File: src/rtl/frame_formatter_pkg.sv
// Shared codes for the per-channel frame formatter: event types,
// header/footer tags, fill pattern and word-select codes.
package frame_formatter_pkg;

    // Event type carried in header/footer words and used for write gating
    localparam logic [1:0] EVT_DUMMY   = 2'b00;
    localparam logic [1:0] EVT_READOUT = 2'b10;

    // Tag nibbles that open header and footer words
    localparam logic [3:0] HDR_WORD = 4'hF;
    localparam logic [3:0] FTR_WORD = 4'hE;

    // Pattern written when no word is selected
    localparam logic [15:0] FILL_WORD = 16'h00FF;

    // Word-select codes on CH_ID
    typedef enum logic [1:0] {
        CH_FILL = 2'b00,
        CH_HDR  = 2'b01,
        CH_DATA = 2'b10,
        CH_FTR  = 2'b11
    } ch_id_e;

endpackage

File: src/rtl/frame_formatter_delay_line.sv
// Plain W-bit shift register of DEPTH stages used to align the sample
// stream with the column counter. All stages clear on reset.
module delay_line #(
    parameter int W     = 16,
    parameter int DEPTH = 48
) (
    input  logic         CLK,
    input  logic         RST,
    input  logic [W-1:0] d_i,
    output logic [W-1:0] q_o
);

    logic [W-1:0] tap_q [DEPTH];

    // Shift one stage per clock, newest sample enters at tap 0
    always_ff @(posedge CLK) begin
        if (RST) begin
            for (int i = 0; i < DEPTH; i++) begin
                tap_q[i] <= '0;
            end
        end else begin
            tap_q[0] <= d_i;
            for (int i = 1; i < DEPTH; i++) begin
                tap_q[i] <= tap_q[i-1];
            end
        end
    end

    assign q_o = tap_q[DEPTH-1];

endmodule

File: src/rtl/frame_formatter.sv
// Per-channel frame formatter: synchronises the readout strobe and the
// sample stream, counts columns per frame, and emits header / data /
// footer / fill words with a matching RAM address and write enable.
module frame_formatter
    import frame_formatter_pkg::*;
#(
    parameter int DW          = 16,
    parameter int NCOL        = 48,
    parameter int DELAY       = 48,
    parameter int SYNC_STAGES = 4,
    parameter int NEVT_W      = 4,
    localparam int CW         = $clog2(NCOL)
) (
    input  logic              CLK,
    input  logic              RST,
    input  logic [1:0]        CH_ID,
    input  logic              DUMMY_EN,
    input  logic [DW-1:0]     DATA_IN,
    input  logic              SR_OUT_IN,
    output logic [DW-1:0]     DATA_OUT,
    output logic [CW-1:0]     MEM_ADDR,
    output logic              MEM_WREN,
    output logic              FIRST_ROW_FLAG,
    output logic [NEVT_W-1:0] EVT_CNT
);

    // Width of the packed tag/type/column/event field in header words
    localparam int HW = 6 + CW + NEVT_W;

    // Builds a header or footer word, MSB-aligned, remaining LSBs zero
    function automatic logic [DW-1:0] make_word(
        input logic [3:0]        tag,
        input logic [1:0]        typ,
        input logic [CW-1:0]     col,
        input logic [NEVT_W-1:0] evt
    );
        logic [DW-1:0] w;
        w = '0;
        w[DW-1 -: HW] = {tag, typ, col, evt};
        return w;
    endfunction

    // ---------------- strobe chain ----------------
    logic [SYNC_STAGES-1:0] strb_q;
    logic                   s_prev_q;
    logic                   strobe;

    // Synchronise the strobe and reduce any high level to a single pulse
    always_ff @(posedge CLK) begin
        if (RST) begin
            strb_q   <= '0;
            s_prev_q <= 1'b0;
        end else begin
            strb_q[0] <= SR_OUT_IN;
            s_prev_q  <= strb_q[0];
            strb_q[1] <= strb_q[0] & ~s_prev_q;
            for (int i = 2; i < SYNC_STAGES; i++) begin
                strb_q[i] <= strb_q[i-1];
            end
        end
    end

    assign strobe = strb_q[SYNC_STAGES-1];

    // ---------------- data chain ----------------
    logic [DW-1:0] dsync_q [SYNC_STAGES];
    logic [DW-1:0] dly_out;
    logic [DW-1:0] cap_q;

    // Sample synchroniser, same depth as the strobe chain
    always_ff @(posedge CLK) begin
        if (RST) begin
            for (int i = 0; i < SYNC_STAGES; i++) begin
                dsync_q[i] <= '0;
            end
        end else begin
            dsync_q[0] <= DATA_IN;
            for (int i = 1; i < SYNC_STAGES; i++) begin
                dsync_q[i] <= dsync_q[i-1];
            end
        end
    end

    delay_line #(
        .W     (DW),
        .DEPTH (DELAY)
    ) u_delay_line (
        .CLK (CLK),
        .RST (RST),
        .d_i (dsync_q[SYNC_STAGES-1]),
        .q_o (dly_out)
    );

    // Capture register feeding the output mux
    always_ff @(posedge CLK) begin
        if (RST) cap_q <= '0;
        else     cap_q <= dly_out;
    end

    // ---------------- column counter ----------------
    logic [CW-1:0]     cnt_q,  cnt_d;
    logic [1:0]        type_q, type_d;
    logic [NEVT_W-1:0] nevt_q, nevt_d;

    // Next-state: strobe restarts a readout frame, wrap starts a dummy one
    always_comb begin
        cnt_d  = cnt_q + CW'(1);
        type_d = type_q;
        nevt_d = nevt_q;
        if (strobe) begin
            cnt_d  = '0;
            type_d = EVT_READOUT;
            nevt_d = nevt_q + NEVT_W'(1);
        end else if (cnt_q == CW'(NCOL-1)) begin
            cnt_d  = '0;
            type_d = EVT_DUMMY;
            nevt_d = nevt_q + NEVT_W'(1);
        end
    end

    // Counter state registers
    always_ff @(posedge CLK) begin
        if (RST) begin
            cnt_q  <= '0;
            type_q <= EVT_DUMMY;
            nevt_q <= '0;
        end else begin
            cnt_q  <= cnt_d;
            type_q <= type_d;
            nevt_q <= nevt_d;
        end
    end

    // ---------------- header / footer words ----------------
    logic [DW-1:0] hdr_q, ftr_q;

    // Rebuilt every cycle so the column field lines up with MEM_ADDR
    always_ff @(posedge CLK) begin
        if (RST) begin
            hdr_q <= '0;
            ftr_q <= '0;
        end else begin
            hdr_q <= make_word(HDR_WORD, type_q, cnt_q, nevt_q);
            ftr_q <= make_word(FTR_WORD, type_q, cnt_q, nevt_q);
        end
    end

    // ---------------- address, type alignment, write enable ----------------
    logic [CW-1:0] addr_q, addr_p1_q, mem_addr_q;
    logic [1:0]    type_p1_q, type_p2_q;
    logic          wren_q, flag_q;

    // Address follows the column count; two extra stages match the word path
    always_ff @(posedge CLK) begin
        if (RST) begin
            addr_q     <= '0;
            addr_p1_q  <= '0;
            mem_addr_q <= '0;
        end else begin
            addr_q     <= (cnt_q == '0) ? '0 : addr_q + CW'(1);
            addr_p1_q  <= addr_q;
            mem_addr_q <= addr_p1_q;
        end
    end

    // Frame type delayed so write enable changes with the first address
    always_ff @(posedge CLK) begin
        if (RST) begin
            type_p1_q <= EVT_DUMMY;
            type_p2_q <= EVT_DUMMY;
            wren_q    <= 1'b0;
        end else begin
            type_p1_q <= type_q;
            type_p2_q <= type_p1_q;
            wren_q    <= DUMMY_EN | (type_p2_q == EVT_READOUT);
        end
    end

    // One-cycle pulse following address 2 of each frame
    always_ff @(posedge CLK) begin
        if (RST) flag_q <= 1'b0;
        else     flag_q <= (mem_addr_q == CW'(2));
    end

    // ---------------- output mux ----------------
    logic [DW-1:0] mux_d, mux_q, dout_q;

    // Word select straight from CH_ID
    always_comb begin
        mux_d = DW'(FILL_WORD);
        case (ch_id_e'(CH_ID))
            CH_HDR:  mux_d = hdr_q;
            CH_DATA: mux_d = cap_q;
            CH_FTR:  mux_d = ftr_q;
            default: mux_d = DW'(FILL_WORD);
        endcase
    end

    // Registered mux followed by the output register
    always_ff @(posedge CLK) begin
        if (RST) begin
            mux_q  <= '0;
            dout_q <= '0;
        end else begin
            mux_q  <= mux_d;
            dout_q <= mux_q;
        end
    end

    assign DATA_OUT       = dout_q;
    assign MEM_ADDR       = mem_addr_q;
    assign MEM_WREN       = wren_q;
    assign FIRST_ROW_FLAG = flag_q;
    assign EVT_CNT        = nevt_q;

endmodule
File: config.mk
export PLATFORM = ihp-sg13g2
export DESIGN_NAME = frame_formatter
export DESIGN_NICKNAME = d
export VERILOG_FILES = /design/src/rtl/frame_formatter_pkg.sv /design/src/rtl/frame_formatter_delay_line.sv /design/src/rtl/frame_formatter.sv
export SDC_FILE = /design/constraint.sdc
export NUM_CORES = 1
export LEC_CHECK = 0
export BUFFER_PORTS_ARGS = -buffer_cell sg13g2_buf_2
export CORE_ASPECT_RATIO = 1.4
export CORE_MARGIN = 18
export CORE_UTILIZATION = 40
export DETAILED_ROUTE_END_ITERATION = 8
export GPL_TIMING_DRIVEN = 1
export HOLD_SLACK_MARGIN = 0.02
export PLACE_DENSITY_LB_ADDON = 0.3
export SLEW_MARGIN = 20
export SYNTH_ARGS = -nofsm -noshare
export SYNTH_HDL_FRONTEND = slang
export SYNTH_SLANG_ARGS = --single-unit
File: constraint.sdc
create_clock -name CLK -period 2.4 [get_ports CLK]
set_input_delay 0.24 -clock CLK [delete_from_list [all_inputs] [get_ports CLK]]
set_output_delay 0.24 -clock CLK [all_outputs]
set_load 0.02 [all_outputs]
Word-level counts from Yosys, hierarchy flattened. Memories as Yosys holds them, arrays and structs flattened. A register that Yosys moved wholly into a read port is not among the register bits. Index checks and enable logic that the tools add are counted.

Input bits: 22. Register bits after elaboration: 89. Memory bits (writable): 832. Output and inout port bits: 28. Memories: 2. Word-level logic and storage cells: 148.

Reductions and logical operators: 4. Add/sub/neg operators: 3. Equality and inequality tests: 5. Bitwise logic cells: 55. Multiplexer cells: 62.

Memories: u_delay_line.tap_q (depth 48, width 16, rd ports 48, clocked after Yosys merged registers in 1, wr ports 48, RTL line frame_formatter_delay_line.sv:13) `logic [W-1:0] tap_q [DEPTH];`; dsync_q (depth 4, width 16, rd ports 4, clocked after Yosys merged registers in 0, wr ports 4, RTL line frame_formatter.sv:66) `logic [DW-1:0] dsync_q [SYNC_STAGES];`.

Operators by type and width (number): 16-bit two-way mux (54); 1-bit bitwise OR (53); 16-bit case mux with 3 select lines (1); 6-bit by 1-bit adder with 6-bit output (second input constant) (2); 4-bit two-way mux (2); 6-bit by 2-bit == test with 1-bit output (second input constant) (1); 6-bit == test (second input constant) (1); 6-bit zero test (1); 4-bit by 1-bit adder with 4-bit output (second input constant) (1); 2-bit == test (second input constant) (2); 2-bit two-way mux (2); 1-bit two-way mux (3); 3-bit OR reduction (1); 2-bit by 1-bit == test with 1-bit output (second input constant) (1); 2-bit nonzero test (1); 2-bit OR reduction (1); 1-bit AND (1); 1-bit inverter (1).

Logic depth before layout (Yosys ltp).
Word-level depth: 3. Mapped depth: 7.

Hierarchy. From an unflattened synthesis, not the netlist that was laid out.

Cells, all modules: 2049. Area total of the unflattened synthesis: 60372.1 um^2.

Modules (own cells, without submodules): delay_line (area an instance 50233.5 um^2, cells each 1639, sequential area each 37623.4 um^2, instances 1); frame_formatter (area an instance 10138.6 um^2, cells each 410, sequential area each 7887.2 um^2, instances 1).

Least setup slack after synthesis. No wires, ideal clock.

Path type: reg2reg. From: register cnt_q[0]. To: register nevt_q[2], in the netlist EVT_CNT[2]. Stages on the path, launching flop included: 8. Setup slack: 1.447 ns. Arrival time: 0.835 ns. Cells stage by stage: dfrbpq_1 > buf_8 > nand4_1 > buf_4 > o21ai_1 > buf_4 > nand2_2 > mux2_1.

Longest elaborated chain between the ends: 2.

RTL lines: start: declaration (RTL line frame_formatter.sv:101) `logic [CW-1:0] cnt_q, cnt_d;`; start signal: assignment (RTL line frame_formatter.sv:128) `cnt_q <= cnt_d;`; 6-bit == test (RTL line frame_formatter.sv:114) `end else if (cnt_q == CW'(NCOL-1)) begin`; 2-bit nonzero test (no line); end signal: assignment (RTL line frame_formatter.sv:130) `nevt_q <= nevt_d;`; end: declaration (RTL line frame_formatter.sv:103) `logic [NEVT_W-1:0] nevt_q, nevt_d;`.

No other way between the ends. A chain may end at the register's enable or synchronous reset.

Worst setup path in the final report.
From: register cnt_q[0]. To: register nevt_q[3], in the netlist EVT_CNT[3].

The elaborated chain is that of the path after synthesis.

==> results by group <==
Setup path
  • R2R setup slack: 1.11 ns
  • Worst path cell trace: nand4_1, o21ai_1, a21o_1, a21oi_1
  • Cell family with most CP delay: compound AO/OA/AOI/OAI gates
  • CP Buf/Inv Count: 0
  • Crit path largest cell delay: 0.37 ns
  • CP Depth: 4
  • CP Data Arrival Time: 1.57 ns
  • RR Endpoint: EVT_CNT[3]$_SDFFE_PP0P_
  • Crit start category: register
  • CP required: 2.68 ns
  • Worst path slowest cell: o21ai_1
  • R2R depth: 4
  • Critical path class: reg -> reg
  • Critical Path End Type: register
  • Critical R2R Launch: cnt_q[0]$_SDFF_PP0_
  • CP max FO: 7

Synth
  • Post-synthesis sequential area ratio: 82.0%
  • Post-synthesis cell type count: 29
  • Post-synthesis cell area: 0.0555 mm^2
  • Flops & latches, synth: 929
  • Mapped Cells: 2039
  • Ys Warns: 1
  • Synthesized area per cell: 27.2 um^2

Route
  • Vias: 13900
  • Routed Antenna Nets: 0
  • Post-route DRC violation count: 0
  • Initial DRC Count: 437
  • DR pass1 iterations: 4
  • Drt total wl: 57.5 mm
  • Vias per inst: 4.26
  • WL per Instance: 17.6 um

Floorplan
  • Starting Density: 40.3%
  • Core Footprint: 0.138 mm^2
  • Die extent in x: 351 um
  • Die H: 477 um
  • # rows: 116
  • Num tapcells: 0
  • I/O pins: 50
  • Die footprint: 0.167 mm^2

Outcome
  • Status: complete, but fails checks
  • Failing checks: fanout limit

Finish
  • NumNets Final: 3277
  • Fin cells: 3266
  • Ant diodes: 0
  • Share of layout cells above drive strength 1: 7.23%
  • Number of fill cells in the layout: 7076
  • Area Growth Syn to Fin: 28.6%

Power
  • Pleak: 4650 nW
  • Peak supply drop: 5.63 mV
  • PD cells: 517 mW/mm^2

Timing
  • Final Max Tran Viols: 0
  • Fin crit share: 53.7%
  • Final setup violation count: 0
  • Final setup TNS: 0 ns
  • Slew Limit Headroom: 86.5%
  • Crit path time final: 1.29 ns
  • Final Skew: 0.0182 ns
  • RSZ-0062 raised after global routing: false
  • Worst-margin pin slew: 0.338 ns
  • Fmax: 776 MHz
  • Final hold slack: 0.230 ns
  • Final hold violations: 0
  • Max-fanout violation count: 1

Hold path
  • Hold path endpoint: strb_q[1]$_SDFF_PP0_
  • Worst hold path type: reg -> reg
  • Hold Crit Depth: 1
  • HP Start: s_prev_q$_SDFF_PP0_

CTS
  • Root buffer cell: buf_16
  • Sink Count: 929
  • Clock latency at the later pin of the worst-skew pair: 0.40 ns
  • CTS Buf Count: 166
  • Clock-pin slew on the worst setup and hold paths: 0.02 ns
  • CTS tree: built
  • CTS max path bufs: 4
  • Post-CTS Setup Inserts: 0
  • H-Tree Depth: 5

Run
  • Max-Cap Viols: 0

Placed design
  • HPWL after DPL: 38.5 mm
  • GP Congestion: 0.454
  • Placed cells: 3066
  • I/O Buffers: 49

Global route
  • Gr ovfl total: 0
  • Initial antenna violation count: 0
  • Vias in the first global route: 15800
  • Largest net degree at the start of global routing: 17
  • Global-route wire length before repair: 98.6 mm
  • GR Util All Layers: 4.70%
## per-layer routing
metal | part of all wire [%] | GRT usage (%) | wire (um) | up-vias
Metal5 | 0 | 0 | 0 | -
Metal2 | 64 | 12.8 | 36700 | 5307
Metal3 | 36 | 6.61 | 20600 | 22
Metal1 | - | - | - | 8583
Metal4 | 0.26 | 0 | 152 | 0
## where the power goes
group,switching [mW],total [mW],internal [mW]
combinational,0.342,0.458,0.116
clock,4.61,15.4,10.8
sequential,0.0163,21.1,21.1
total,4.97,36.9,32.0
## registers in the layout, summed over array words and instances, names as in the netlist, 4 cells and up
register / flops
DATA_OUT: 16
EVT_CNT: 4
mux_q: 16
addr_p1_q: 6
cap_q: 16
ftr_q: 11
addr_q: 6
MEM_ADDR: 6
cnt_q: 6
u_delay_line.tap_q: 768
strb_q: 4
dsync_q: 64
## stage by stage
step / setup WS, ns / cell area, um^2 / utilization [%] / total power, mW
finish: 1.11 / 71400 / 51.8 / 36.9
global route: 0.962 / 71400 / 51.8 / 37.9
CTS: 1.10 / 71400 / 51.8 / 37.2
detailed placement: 1.09 / 63000 / 45.7 / 21.7
global placement: 1.11 / 63000 / 45.7 / 21.7
floorplan: 1.45 / 62300 / - / 21.6
## cell type report
class	instances	area, um^2	area share, %
sequential	929	45500	63.7
multi-input combinational	977	8950	12.5
clock buffer	178	8070	11.3
tie	929	6740	9.44
timing repair buffer	233	2030	2.84
inverter	19	103	0.145
clock inverter	1	5.44	0.00762
## cells by family (layout without fill, tap and decap cells)
logic type / after synthesis / after routing / share of synthesized area, %
AO/OA/AOI/OAI: 22 / 22 / 0.470
XOR/XNOR: 9 / 9 / 0.235
buffers and inverters: 132 / 431 / 1.90
flip-flops: 929 / 929 / 82.0
multiplexers: 1 / 1 / 0.0327
other: 1 / 929 / 0.0131
AND/OR/NAND/NOR: 945 / 945 / 15.4
## worst max path at each step
stage | start | endpoint | slack [ns]
3_3_place_gp | RST | u_delay_line.tap_q[7][14]$_SDFF_PP0_ | 1.11
6_report | cnt_q[0]$_SDFF_PP0_ | EVT_CNT[3]$_SDFFE_PP0P_ | 1.11
5_1_grt | cnt_q[0]$_SDFF_PP0_ | EVT_CNT[3]$_SDFFE_PP0P_ | 0.96
4_1_cts | cnt_q[0]$_SDFF_PP0_ | EVT_CNT[3]$_SDFFE_PP0P_ | 1.10
3_5_place_dp | RST | u_delay_line.tap_q[11][1]$_SDFF_PP0_ | 1.09
2_1_floorplan | cnt_q[0]$_SDFF_PP0_ | EVT_CNT[2]$_SDFFE_PP0P_ | 1.45
## worst reg2reg max path: cells and delay by family, from the launching register on
kind,cells,stage delay [ns]
AOI/OAI and AO/OA,3,0.62
and+or+nand+nor,1,0.30
DFF,1,0.24
## timing repair
item                       in CTS  in global routing
hold buffers                   21                  0
hold endpoints to repair       24                  0
setup endpoints to repair       0                  0
gates resized for setup         0                  0
## Yosys cell counts
cell | instances | area [um^2]
or4_1 | 1 | 14.5
nand2b_1 | 2 | 18.1
a22oi_1 | 6 | 65.1
xnor2_1 | 4 | 58.1
inv_1 | 19 | 103
nand2_1 | 7 | 50.8
buf_2 | 47 | 426
nor3_1 | 1 | 9.07
nor2b_1 | 894 | 8110
nand3b_1 | 2 | 25.4
tiehi | 1 | 7.26
and3_1 | 1 | 12.7
nand3_1 | 3 | 27.2
buf_1 | 62 | 450
buf_8 | 2 | 47.2
mux2_1 | 1 | 18.1
nand2_2 | 1 | 10.9
xor2_1 | 5 | 72.6
dfrbpq_1 | 929 | 45500
a21oi_1 | 5 | 45.4
buf_4 | 2 | 29.0
nand4_1 | 2 | 21.8
nor4_1 | 2 | 21.8
or2_1 | 1 | 9.07
nor2_1 | 25 | 181
a221oi_1 | 8 | 116
a21o_1 | 2 | 25.4
o21ai_1 | 1 | 9.07
and2_1 | 3 | 27.2
## layout by cell type (no fill, tap or decap), types with 3 or more instances in the layout
master,n
a21oi_1,5
a221oi_1,8
a22oi_1,6
and2_1,3
buf_1,155
buf_16,178
buf_2,54
buf_8,3
dfrbpq_1,929
dlygate4sd3_1,21
inv_1,20
nand2_1,7
nand3_1,3
nor2_1,25
nor2b_1,894
tiehi,929
xnor2_1,4
xor2_1,5
Note: power is estimated with default switching activity, not from simulation.
